<file path="src/rtl/floor_scheduler_if.sv">
// ============================================================================
//  Module      : floor_scheduler_if
//  Description : Floor-request bundle between the request handler (master)
//                and the floor scheduler (slave).
//  Revision    : 1.0 - initial release
// ============================================================================
`default_nettype none

interface floor_scheduler_if #(
  parameter int NUM_FLOORS  = 10,
  parameter int FLOOR_WIDTH = 4
);
  logic [NUM_FLOORS-1:0]  floor_requests;
  logic                   door_hold;
  logic [FLOOR_WIDTH-1:0] current_floor;
  logic                   clear_current_request;
  logic                   door_open;
  logic                   moving;
  logic                   direction;
  logic                   idle;

  // Request handler side: owns the pending vector and the door-hold button.
  modport master (
    output floor_requests,
    output door_hold,
    input  current_floor,
    input  clear_current_request,
    input  door_open,
    input  moving,
    input  direction,
    input  idle
  );

  // Scheduler side: consumes requests, reports car position and status.
  modport slave (
    input  floor_requests,
    input  door_hold,
    output current_floor,
    output clear_current_request,
    output door_open,
    output moving,
    output direction,
    output idle
  );
endinterface

`default_nettype wire

</file>
<file path="src/rtl/floor_scheduler.sv">
// ============================================================================
//  Module      : floor_scheduler
//  Description : Direction-preserving sweep scheduler. Moves the car one
//                floor at a time, opens the door at requested floors and
//                pulses clear_current_request to retire the serviced bit.
//  Revision    : 1.0 - initial release
// ============================================================================
`default_nettype none

module floor_scheduler #(
  parameter int NUM_FLOORS    = 10,
  parameter int FLOOR_WIDTH   = 4,
  parameter int TRAVEL_CYCLES = 4,
  parameter int DOOR_CYCLES   = 8
) (
  input  logic               clk,
  input  logic               reset,
  floor_scheduler_if.slave   sched_io
);

  localparam logic [1:0] S_EVAL      = 2'd0;
  localparam logic [1:0] S_MOVE_UP   = 2'd1;
  localparam logic [1:0] S_MOVE_DOWN = 2'd2;
  localparam logic [1:0] S_DOOR_OPEN = 2'd3;

  localparam int TRAVEL_W = (TRAVEL_CYCLES > 1) ? $clog2(TRAVEL_CYCLES) : 1;
  localparam int DOOR_W   = $clog2(DOOR_CYCLES);

  localparam logic [TRAVEL_W-1:0]    TRAVEL_LAST = TRAVEL_W'(TRAVEL_CYCLES - 1);
  localparam logic [DOOR_W-1:0]      DOOR_LAST   = DOOR_W'(DOOR_CYCLES - 1);
  localparam logic [FLOOR_WIDTH-1:0] TOP_FLOOR   = FLOOR_WIDTH'(NUM_FLOORS - 1);
  localparam logic [FLOOR_WIDTH-1:0] ONE_FLOOR   = FLOOR_WIDTH'(1);

  logic [1:0]             state_q,      state_d;
  logic [FLOOR_WIDTH-1:0] floor_q,      floor_d;
  logic                   dir_q,        dir_d;
  logic                   clear_q,      clear_d;
  logic [TRAVEL_W-1:0]    travel_cnt_q, travel_cnt_d;
  logic [DOOR_W-1:0]      door_cnt_q,   door_cnt_d;

  logic here, above, below;

  // Classify pending requests relative to the car position.
  always_comb begin
    here  = 1'b0;
    above = 1'b0;
    below = 1'b0;
    for (int i = 0; i < NUM_FLOORS; i++) begin
      if (sched_io.floor_requests[i]) begin
        if (i == int'(floor_q)) here  = 1'b1;
        if (i >  int'(floor_q)) above = 1'b1;
        if (i <  int'(floor_q)) below = 1'b1;
      end
    end
  end

  // Next-state logic: sweep priority in EVAL, timed MOVE and DOOR phases.
  always_comb begin
    state_d      = state_q;
    floor_d      = floor_q;
    dir_d        = dir_q;
    clear_d      = 1'b0;
    travel_cnt_d = travel_cnt_q;
    door_cnt_d   = door_cnt_q;
    case (state_q)
      S_EVAL: begin
        travel_cnt_d = '0;
        door_cnt_d   = '0;
        if (here) begin
          state_d = S_DOOR_OPEN;
          clear_d = 1'b1;
        end else if (dir_q && above) begin
          state_d = S_MOVE_UP;
        end else if (!dir_q && below) begin
          state_d = S_MOVE_DOWN;
        end else if (above) begin
          dir_d   = 1'b1;
          state_d = S_MOVE_UP;
        end else if (below) begin
          dir_d   = 1'b0;
          state_d = S_MOVE_DOWN;
        end
      end
      S_MOVE_UP: begin
        if (travel_cnt_q == TRAVEL_LAST) begin
          travel_cnt_d = '0;
          state_d      = S_EVAL;
          if (floor_q != TOP_FLOOR) floor_d = floor_q + ONE_FLOOR;
        end else begin
          travel_cnt_d = travel_cnt_q + 1'b1;
        end
      end
      S_MOVE_DOWN: begin
        if (travel_cnt_q == TRAVEL_LAST) begin
          travel_cnt_d = '0;
          state_d      = S_EVAL;
          if (floor_q != '0) floor_d = floor_q - ONE_FLOOR;
        end else begin
          travel_cnt_d = travel_cnt_q + 1'b1;
        end
      end
      default: begin
        // Door open: a held door restarts its dwell time.
        if (sched_io.door_hold) begin
          door_cnt_d = '0;
        end else if (door_cnt_q == DOOR_LAST) begin
          door_cnt_d = '0;
          state_d    = S_EVAL;
        end else begin
          door_cnt_d = door_cnt_q + 1'b1;
        end
      end
    endcase
  end

  // State registers with asynchronous reset to idle at floor 0, heading up.
  always_ff @(posedge clk or posedge reset) begin
    if (reset) begin
      state_q      <= S_EVAL;
      floor_q      <= '0;
      dir_q        <= 1'b1;
      clear_q      <= 1'b0;
      travel_cnt_q <= '0;
      door_cnt_q   <= '0;
    end else begin
      state_q      <= state_d;
      floor_q      <= floor_d;
      dir_q        <= dir_d;
      clear_q      <= clear_d;
      travel_cnt_q <= travel_cnt_d;
      door_cnt_q   <= door_cnt_d;
    end
  end

  assign sched_io.current_floor         = floor_q;
  assign sched_io.clear_current_request = clear_q;
  assign sched_io.direction             = dir_q;
  assign sched_io.door_open             = (state_q == S_DOOR_OPEN);
  assign sched_io.moving                = (state_q == S_MOVE_UP) || (state_q == S_MOVE_DOWN);
  assign sched_io.idle                  = (state_q == S_EVAL) && (sched_io.floor_requests == '0);

endmodule

`default_nettype wire

</file>
<file path="src/flat_wrapper.sv">
// flat-port wrapper written by rule: the top's interface ports become plain ports
module floor_scheduler_flat 
#(
  parameter int NUM_FLOORS    = 10,
  parameter int FLOOR_WIDTH   = 4,
  parameter int TRAVEL_CYCLES = 4,
  parameter int DOOR_CYCLES   = 8
)
  (clk, reset, sched_io_floor_requests, sched_io_door_hold, sched_io_current_floor, sched_io_clear_current_request, sched_io_door_open, sched_io_moving, sched_io_direction, sched_io_idle);
  floor_scheduler_if #(.NUM_FLOORS(NUM_FLOORS), .FLOOR_WIDTH(FLOOR_WIDTH)) sched_io_i ();
  input  logic clk;
  input  logic reset;
  input wire logic [$bits(sched_io_i.floor_requests)-1:0] sched_io_floor_requests;
  input wire logic [$bits(sched_io_i.door_hold)-1:0] sched_io_door_hold;
  output wire logic [$bits(sched_io_i.current_floor)-1:0] sched_io_current_floor;
  output wire logic [$bits(sched_io_i.clear_current_request)-1:0] sched_io_clear_current_request;
  output wire logic [$bits(sched_io_i.door_open)-1:0] sched_io_door_open;
  output wire logic [$bits(sched_io_i.moving)-1:0] sched_io_moving;
  output wire logic [$bits(sched_io_i.direction)-1:0] sched_io_direction;
  output wire logic [$bits(sched_io_i.idle)-1:0] sched_io_idle;
  assign sched_io_i.floor_requests = sched_io_floor_requests;
  assign sched_io_i.door_hold = sched_io_door_hold;
  assign sched_io_current_floor = sched_io_i.current_floor;
  assign sched_io_clear_current_request = sched_io_i.clear_current_request;
  assign sched_io_door_open = sched_io_i.door_open;
  assign sched_io_moving = sched_io_i.moving;
  assign sched_io_direction = sched_io_i.direction;
  assign sched_io_idle = sched_io_i.idle;
  floor_scheduler #(.NUM_FLOORS(NUM_FLOORS), .FLOOR_WIDTH(FLOOR_WIDTH), .TRAVEL_CYCLES(TRAVEL_CYCLES), .DOOR_CYCLES(DOOR_CYCLES)) u_core (.clk(clk), .reset(reset), .sched_io(sched_io_i));
endmodule
</file>
<file path="config.mk">
export PLATFORM = asap7
export DESIGN_NAME = floor_scheduler_flat
export DESIGN_NICKNAME = d
export VERILOG_FILES = /design/src/rtl/floor_scheduler_if.sv /design/src/rtl/floor_scheduler.sv /design/src/flat_wrapper.sv
export SDC_FILE = /design/constraint.sdc
export NUM_CORES = 1
export LEC_CHECK = 0
export BUFFER_PORTS_ARGS = -buffer_cell BUFx2_ASAP7_75t_R
export CAP_MARGIN = 20
export CORE_MARGIN = 1.5
export CORE_UTILIZATION = 40
export CORNER = BC
export CTS_BUF_LIST = BUFx4_ASAP7_75t_R BUFx8_ASAP7_75t_R BUFx16f_ASAP7_75t_R
export CTS_CLUSTER_DIAMETER = 5
export DETAILED_ROUTE_END_ITERATION = 10
export GPL_ROUTABILITY_DRIVEN = 0
export SLEW_MARGIN = 10
export SYNTH_ARGS = -nofsm -noshare
export SYNTH_HDL_FRONTEND = slang
export SYNTH_SLANG_ARGS = --single-unit
</file>
<file path="constraint.sdc">
# times in ps, capacitances in fF
create_clock -name clk -period 230 [get_ports clk]
set_input_delay 46 -clock clk [delete_from_list [all_inputs] [get_ports clk]]
set_output_delay 46 -clock clk [all_outputs]
set_load 5 [all_outputs]
</file>
==> results by group, run 1 <==
Timing
  – Setup Viol. Count Final: 0
  – Setup TNS: 0 ps
  – Max Clk Rate: 4480 MHz
  – Worst-Margin Slew: 83.1 ps
  – Final Skew: 1.19 ps
  – Max-slew violation count: 0
  – Max-Slew Margin vs Limit: 74.0%
  – Post-layout minimum cycle time: 223 ps
  – Period utilization: 97.0%
  – RSZ-0062 raised after global routing: no
  – Final Hold Fails: 0

Detailed routing
  – Drt wl/cell: 1.60 µm
  – Drc violations: 0
  – Post-route antenna net violation count: 0
  – 1st-iter DRT viols: 44
  – Post-Route WL: 374 µm
  – Via density: 6.27
  – Vias: 1,468
  – Drt pass-1 iters: 3

Layout
  – Register area: 4.93 µm²
  – Multi-input logic area: 11.4 µm²
  – Fraction of layout instances using a drive strength above 1: 40.3%
  – ANT cells: 0
  – Layout area overhead: 20.3%
  – Nets: 200
  – Fill cells: 236
  – Final Cell Area: 22.1 µm²

Global routing
  – Remaining global-route overflow: 0
  – Vias in the first global route: 1,313
  – Largest net degree at the start of global routing: 18
  – First-pass GRT wire length: 615 µm
  – Total Routing Usage GR: 4.77%

Worst hold path
  – HP Class: in -> async

Setup path
  – CP Max Fanout: 4
  – CP cell instances: AND2x2 > INVx2 > OR5x1 > INVx1 > BUFx3
  – CP arrival: 177 ps
  – Family with the most delay on the worst path: simple AND/OR/NAND/NOR gates
  – Required @ worst endpoint: 184 ps
  – Buf+Inv Stages, Crit Path: 3
  – WS Path Type: reg -> out
  – Slowest Stage Delay on Critical Path: 43 ps
  – Crit. Startpoint: u_core.state_q[0]$_DFFE_PP0P_
  – CP startpoint kind: register
  – Critical Path Sink Type: output port
  – R2R Path Start: u_core.sched_io.current_floor[0]$_DFFE_PP0P_
  – Critical-path top delay cell: DFFASRHQNx1

Run
  – Maxcap violations: 0

Synth
  – Synth Register Bits: 13
  – Most used DFF post-synth: DFFASRHQNx1
  – Async SR Flop Fraction: 100%
  – YS warnings: 1
  – Syn_area_per_cell: 0.124 µm²
  – Post-Syn Area: 18.4 µm²
  – Synth Instances: 148
  – Seq/Total Area, Yosys: 26.8%
  – Library cells used by synthesis: 33

Power and ir drop
  – Leakage: 11.8 nW
  – Power density over cell area: 40,200 nW/µm²
  – Peak supply drop: 4.79 mV

Status
  – Status: complete, no violations

Placement
  – Dpl hpwl: 301 µm
  – # port buffers: 21
  – Dpl cell area: 21.6 µm²

CTS
  – CTS tree: built
  – CTS root buf: BUFx4
  – CTS sink count: 13
  – Clock tree buffer depth: 2
  – Worst-path clk slew: 13 ps
  – CTS buffer count: 3
  – H-tree Lvls: 1
  – Clock latency on the worst-skew pair: 36 ps

Floorplan
  – Die W: 9.77 µm
  – FP Rows: 24
  – Die Area: 95.5 µm²
  – Initial Util: 42.0%
  – IO Pins: 22
  – Chip Height: 9.77 µm
  – Core area: 43.7 µm²
[power breakdown]
part	total [W]	internal, W	switching (W)
clock	0.0000701	0.0000414	0.0000287
combinational	0.000644	0.000315	0.000329
sequential	0.000174	0.000134	0.0000399
total	0.000888	0.000490	0.000398
[final cells by class]
class | instances | area share (%)
tie cells | 13 | 2.57
clock buffers | 4 | 1.85
flip-flops and latches | 13 | 22.3
repair buffers | 30 | 10.8
multi-input cells | 106 | 51.6
inverters | 20 | 4.49
well taps | 48 | 6.34
[kinds of logic after synthesis]
group / Yosys count / synth area share [%]
adder cells (fa/ha/maj): 1 / 0.715
XOR/XNOR: 7 / 6.12
AND/OR/NAND/NOR: 49 / 24.5
other: 1 / 0.238
flip-flops: 13 / 26.8
buffers and inverters: 28 / 10.8
AO/OA/AOI/OAI: 49 / 30.7
[per-layer routing]
layer,vias up,routed length (µm),GRT usage [%]
M6,0,0,0
M1,589,-,-
M3,76,189,9.60
M2,798,140,9.92
M7,-,0,0
M4,5,37,2.08
M5,0,6,1.51
[worst reg2reg max path: cells and delay by family, from the launching register on]
family | cells | stage delay, ps
DFF | 1 | 67
AOI/OAI and AO/OA | 2 | 38
and+or+nand+nor | 4 | 94
[flip-flops by register name, indices dropped and copies added, names as in the netlist]
name and flops:
u_core.state_q 2, u_core.sched_io.clear_current_request 1, u_core.sched_io.current_floor 4, u_core.sched_io.direction 1
u_core.travel_cnt_q 2, u_core.door_cnt_q 3
[cells in the mapped netlist, types with 2 or more instances]
library cell,count,area (µm²)
AND2x2,10,0.875
AND3x1,10,0.875
AO21x1,13,1.14
AO221x1,2,0.292
AO32x1,5,0.583
AOI211x1,4,0.700
AOI21x1,5,0.583
BUFx2,3,0.219
BUFx6f,3,0.437
DFFASRHQNx1,13,4.93
INVx1,17,0.744
INVx4,2,0.175
NAND2x1,8,0.700
NOR2x1,3,0.262
OA211x2,4,0.467
OA21x2,11,1.12
OAI21x1,2,0.233
OR2x2,2,0.175
OR3x1,6,0.525
OR4x1,7,0.714
XNOR2x2,6,0.962
[final timing paths]
path	endpoint	slack (ps)	cells past startpoint
max in group asynchronous	u_core.sched_io.direction$_DFFE_PP1P_	166	2
setup / recovery	sched_io_idle	7	5
hold reg to reg	u_core.sched_io.direction$_DFFE_PP1P_	50	1
hold / removal	u_core.sched_io.current_floor[1]$_DFFE_PP0P_	27	2
setup reg to reg	u_core.state_q[1]$_DFFE_PP0P_	18	6
min in group clk	u_core.door_cnt_q[1]$_DFFE_PP0N_	41	4
[layout by cell type, fill, tap and decap left out, drive strengths merged]
cell,count
AND2,10
AND3,10
AND4,1
AO21,13
AO221,3
AO32,5
AOI21,5
AOI211,4
BUF,34
DFFASRHQN,13
INV,20
MAJ,1
NAND2,8
NAND3,1
NOR2,3
OA21,11
OA211,4
OA31,1
OAI21,2
OAI22,1
OR2,2
OR3,6
OR4,7
OR5,1
TIEHI,13
XNOR2,6
XOR2,1
[stage by stage]
step / worst slack [ps] / cells / hold slack (ps) / total power (W) / util [%]
after global placement: 19.9 / 229 / 48.9 / 0.000810 / 49.3
after CTS: 3.97 / 233 / 27.1 / 0.000886 / 50.2
after global routing: 0.192 / 234 / 28.2 / 0.000922 / 50.5
after detailed placement: 19.6 / 229 / 49.2 / 0.000816 / 49.3
final: 6.99 / 234 / 26.5 / 0.000888 / 50.5
after floorplan: 34.3 / 160 / 47.0 / 0.000749 / -
[repair_timing]
| item | in CTS | in global routing |
|---|---|---|
| hold buffers | 0 | 0 |
| endpoints found under the setup margin | 1 | 1 |
| pin swaps | 1 | 2 |
| setup buffers | 0 | 1 |
| cloned | 0 | 0 |
| resized for setup | 0 | 2 |
(Power assumes the default switching activity.)
==> run 2: changes to the inputs <==
- CORE_UTILIZATION: 40 -> 26
- CTS_CLUSTER_SIZE: not set -> 24
==> run 2 against run 1 <==
Compared with the run above: setup slack about the same; sequential share of layout area shrank 0.46 points; sequential power about the same; power shrank 0.73%; combinational power hardly changed; worst hold slack worse by 0.21 ps; first-iteration DRC count decreased by 18%; critical path depth is the same; maximum frequency hardly changed.
==> results by group, run 2 (synthesis gave the netlist of run 1 again) <==
Layout
  – Commonest non-fill, non-tap cells in the layout: BUFx2 (21), INVx1 (17), AO21x1 (13), DFFASRHQNx1 (13), TIEHIx1 (13)
  – Fraction of layout instances using a drive strength above 1: 40.1%
  – Multi-input logic area: 11.4 µm²
  – ANT cells: 0
  – Commonest non-fill, non-tap cell in the layout: BUFx2
  – Nets: 201
  – Register area: 4.93 µm²
  – Fill cells: 340
  – Layout area overhead: 22.9%
  – Max reg flops: 4

Setup path
  – Crit-path most repeated cell: INVx1
  – Critical-path top delay cell: DFFASRHQNx1
  – Required @ worst endpoint: 184 ps
  – Worst R2R Setup Slack: 21 ps
  – CP Max Fanout: 3
  – Slowest Stage Delay on Critical Path: 43 ps
  – CP arrival: 177 ps
  – CP cell instances: AND2x2 > INVx1 > OR5x1 > INVx1 > BUFx2
  – Critical Path Sink Type: output port
  – CP startpoint kind: register
  – WS Path Type: reg -> out

CTS
  – Clock tree buffer depth: 2
  – Worst-path clk slew: 13 ps
  – CTS sink count: 13
  – H-tree Lvls: 1
  – CTS root buf: BUFx4
  – CTS tree: built
  – CTS buffer count: 3
  – Clock latency on the worst-skew pair: 36 ps
  – Cts repair resizes: 0

Floorplan
  – Initial Util: 27.1%
  – Die Area: 130 µm²
  – FP Rows: 30
  – IO Pins: 22
  – Chip Height: 11.4 µm
  – Core area: 67.8 µm²
  – Die W: 11.4 µm

Timing
  – Setup TNS: 0 ps
  – Post-layout minimum cycle time: 223 ps
  – RSZ-0062 raised after global routing: no
  – Setup WS post-layout: 6.98 ps
  – Max-Slew Margin vs Limit: 73.5%
  – Max-slew violation count: 0
  – Final Skew: 1.12 ps
  – Max Clk Rate: 4480 MHz
  – Setup Viol. Count Final: 0
  – Final Hold Fails: 0
  – Worst-Margin Slew: 84.8 ps
  – Period utilization: 97.0%

Power and ir drop
  – Power density over cell area: 39,100 nW/µm²
  – Leakage: 12.0 nW
  – Peak supply drop: 6.89 mV

Placement
  – Dpl hpwl: 294 µm
  – # port buffers: 21
  – Setup slack at placement: 19.9 ps

Run
  – Maxcap violations: 0

Detailed routing
  – Drc violations: 0
  – Via density: 5.99
  – 1st-iter DRT viols: 36
  – Vias: 1,479
  – Post-route antenna net violation count: 0
  – Post-Route WL: 370 µm
  – Drt pass-1 iters: 3
  – Drt wl/cell: 1.50 µm

Global routing
  – Grt M3 use: 7.01%
  – Largest net degree at the start of global routing: 18
  – First-pass GRT wire length: 618 µm
  – Remaining global-route overflow: 0
  – M2 usage: 7.11%
  – GRT busiest layer: M2
  – Global routing usage on M4: 1.29%
  – Vias in the first global route: 1,360
  – Total Routing Usage GR: 3.47%

Worst hold path
  – HP Class: in -> async

Status
  – Status: complete, no violations
[run 2: cell count changes in the layout (fill, tap and decap cells not counted), sizes merged]
| cell | previous run | this run |
|---|---|---|
| BUF | 34 | 35 |
[run 2: area by class of cell]
class | count | share of cell area [%]
tie cells | 13 | 2.52
multi-input cells | 106 | 50.5
well taps | 60 | 7.76
clock buffers | 4 | 1.81
repair buffers | 31 | 11.2
flip-flops and latches | 13 | 21.8
inverters | 20 | 4.33
[run 2: path summary, 6_finish.rpt]
| check | endpoint | from | cells after the start |
|---|---|---|---|
| max in group asynchronous | u_core.sched_io.direction$_DFFE_PP1P_ | reset | 2 |
| worst min register to register | u_core.sched_io.direction$_DFFE_PP1P_ | u_core.sched_io.direction$_DFFE_PP1P_ | 1 |
| min in group clk | u_core.door_cnt_q[0]$_DFFE_PP0N_ | sched_io_door_hold | 4 |
| worst max register to register | u_core.state_q[0]$_DFFE_PP0P_ | u_core.sched_io.current_floor[2]$_DFFE_PP0P_ | 7 |
| worst max-delay path | sched_io_idle | u_core.state_q[1]$_DFFE_PP0P_ | 5 |
| worst min-delay path | u_core.travel_cnt_q[1]$_DFFE_PP0P_ | reset | 2 |
[run 2: worst max-delay path: cells and delay by family, from the launching register on]
family,cells,cell delay [ps]
and+or+nand+nor,2,59
buffers and inverters,3,37
DFF,1,43
[run 2: layer usage]
metal / up-vias / part of all wire, % / wire length (µm)
M2: 796 / 37 / 138
M5: 0 / 5.1 / 19
M7: - / 0 / 0
M1: 591 / - / -
M4: 17 / 7.3 / 27
M6: 0 / 0 / 0
M3: 75 / 50 / 184
[run 2: report_power, final]
group          switching (W)  total (W)  internal [W]
registers          0.0000381   0.000172      0.000134
logic               0.000328   0.000641      0.000313
clock network      0.0000274  0.0000687     0.0000413
[run 2: per-stage QoR]
| stage | hold slack [ps] | utilization [%] | cell area, µm² | std cells | total power [W] |
|---|---|---|---|---|---|
| finish | 26.3 | 33.3 | 22.6 | 247 | 0.000882 |
| global placement | 49.2 | 32.4 | 22.0 | 241 | 0.000814 |
| CTS | 26.9 | 33.0 | 22.4 | 245 | 0.000886 |
| detailed placement | 50.1 | 32.4 | 22.0 | 241 | 0.000816 |
| floorplan | 47.0 | - | 18.9 | 160 | 0.000749 |
| global route | 29.1 | 33.3 | 22.6 | 247 | 0.000916 |
[run 2: timing repair]
action / in CTS / in global routing
hold buffers: 0 / 0
setup buffers: 0 / 2
endpoints found under the setup margin: 1 / 1
endpoints found under the hold margin: 0 / 0
pin swaps: 1 / 1
==> run 3: changes to the inputs <==
- CORE_UTILIZATION: 26 -> 57
- PLACE_DENSITY: not set -> 0.81
==> run 3 against run 2 <==
Compared with the run above: cell count is 8.5% lower; wire length unchanged; non-clock buffer count shrank 1; clock power fell by 7.0%; utilization increased by 39 points; combinational power is essentially flat; sequential power hardly changed; global-route usage grew 2.4 points; clock skew is 0.30 ps higher; critical path type unchanged; largest power group unchanged; highest routed layer unchanged.
==> results by group, run 3 (synthesis gave the netlist of run 1 again) <==
Status
  – Status: complete, no violations

Detailed routing
  – Drt wl/cell: 1.64 µm
  – M4 routed WL: 40 µm
  – M2 WL: 124 µm
  – Vias: 1,527
  – Via density: 6.76
  – Wire length on M3: 184 µm
  – Drt pass-1 iters: 4
  – Post-Route WL: 370 µm
  – Drc violations: 0
  – Post-route antenna net violation count: 0
  – 1st-iter DRT viols: 97

Layout
  – Register area: 4.93 µm²
  – Multi-input logic area: 11.4 µm²
  – Max reg flops: 4
  – Layout area overhead: 19.0%
  – Fraction of layout instances using a drive strength above 1: 39.8%
  – Final Util: 72.0%
  – Final Cell Area: 21.8 µm²
  – Fill cells: 160
  – Commonest non-fill, non-tap cell in the layout: BUFx2
  – ANT cells: 0
  – Commonest non-fill, non-tap cells in the layout: BUFx2 (21), INVx1 (17), AO21x1 (13), DFFASRHQNx1 (13), TIEHIx1 (13)
  – Nets: 200

Placement
  – Dpl hpwl: 290 µm
  – # port buffers: 21
  – Dpl cell area: 21.4 µm²

Timing
  – Post-layout minimum cycle time: 219 ps
  – Max Clk Rate: 4560 MHz
  – Final Skew: 1.42 ps
  – Hold WS: 25.4 ps
  – Setup TNS: 0 ps
  – Max-Slew Margin vs Limit: 74.5%
  – Max-slew violation count: 0
  – Setup Viol. Count Final: 0
  – Final Hold Fails: 0
  – RSZ-0062 raised after global routing: no
  – Period utilization: 95.3%
  – Worst-Margin Slew: 81.7 ps

CTS
  – CTS sink count: 13
  – Clock latency on the worst-skew pair: 37 ps
  – Worst-path clk slew: 14 ps
  – H-tree Lvls: 1
  – CTS root buf: BUFx4
  – Clock tree buffer depth: 2
  – CTS tree: built
  – Cts repair resizes: 0
  – CTS buffer count: 3

Power and ir drop
  – Total power: 0.000879 W
  – Leakage: 11.8 nW
  – Peak supply drop: 18.1 mV
  – Power density over cell area: 40,300 nW/µm²

Setup path
  – Crit-path most repeated cell: INVx1
  – Worst path depth: 5
  – CP arrival: 173 ps
  – WS Path Type: reg -> out
  – CP startpoint kind: register
  – Worst Reg-to-Reg Cells: 7
  – Required @ worst endpoint: 184 ps
  – Buf+Inv Stages, Crit Path: 3
  – CP cell instances: AND2x2 > INVx1 > OR5x1 > INVx1 > BUFx2
  – Family with the most delay on the worst path: simple AND/OR/NAND/NOR gates
  – Critical Path Sink Type: output port
  – Critical-path top delay cell: DFFASRHQNx1
  – CP Max Fanout: 3
  – Slowest Stage Delay on Critical Path: 43 ps

Global routing
  – First-pass GRT wire length: 622 µm
  – Remaining global-route overflow: 0
  – Largest net degree at the start of global routing: 18
  – Total Routing Usage GR: 5.91%
  – Vias in the first global route: 1,376

Run
  – Maxcap violations: 0

Floorplan
  – Core area: 30.3 µm²
  – IO Pins: 22
  – Initial Util: 60.5%
  – Chip Height: 8.67 µm
  – FP Rows: 20
  – Die Area: 75.2 µm²
  – Die W: 8.67 µm

Worst hold path
  – HP Class: in -> async
[run 3: changes by cell type in the layout (fill, tap and decap cells not counted), sizes merged]
cell / delta
BUF: -2
INV: +1
[run 3: cell type report]
| cell class | count | share of cell area, % |
|---|---|---|
| Multi-Input combinational cell | 106 | 52.2 |
| Sequential cell | 13 | 22.6 |
| Timing Repair Buffer | 30 | 11.1 |
| Tap cell | 40 | 5.34 |
| Inverter | 20 | 4.47 |
| Tie cell | 13 | 2.60 |
| Clock buffer | 3 | 1.40 |
| Clock inverter | 1 | 0.267 |
[run 3: power breakdown]
part	leakage, nW	switching, W	total (W)	internal (W)
registers	1.45	0.0000374	0.000171	0.000134
clock network	0.261	0.0000313	0.0000639	0.0000326
logic	10.1	0.000331	0.000644	0.000313
total	11.8	0.000400	0.000879	0.000480
[run 3: routing by layer]
metal  global-route usage [%]  vias to the layer above  part of all wire, %
M3                       11.4                      119                   50
M1                          -                      589                    -
M2                       13.7                      797                   34
M7                          0                        -                    0
M5                       2.06                        0                  5.4
M6                          0                        0                    0
M4                       1.65                       22                   11
[run 3: final timing paths]
check,slack [ps],to,start
setup / recovery,11,sched_io_idle,u_core.state_q[1]$_DFFE_PP0P_
hold / removal,25,u_core.sched_io.clear_current_request$_DFF_PP0_,reset
setup reg to reg,20,u_core.state_q[1]$_DFFE_PP0P_,u_core.sched_io.current_floor[1]$_DFFE_PP0P_
hold reg to reg,50,u_core.sched_io.direction$_DFFE_PP1P_,u_core.sched_io.direction$_DFFE_PP1P_
max in group asynchronous,168,u_core.sched_io.direction$_DFFE_PP1P_,reset
min in group clk,41,u_core.door_cnt_q[1]$_DFFE_PP0N_,sched_io_door_hold
[run 3: repair_timing]
action	in CTS	in global routing
endpoints found under the setup margin	1	1
pin swaps	1	1
hold buffers	0	0
setup buffers	0	1
[run 3: stage by stage]
| stage | std cells | setup WS (ps) |
|---|---|---|
| after floorplan | 160 | 34.3 |
| after global placement | 221 | 20.6 |
| after detailed placement | 221 | 19.9 |
| after CTS | 225 | 4.50 |
| after global routing | 226 | 4.42 |
| final | 226 | 10.8 |
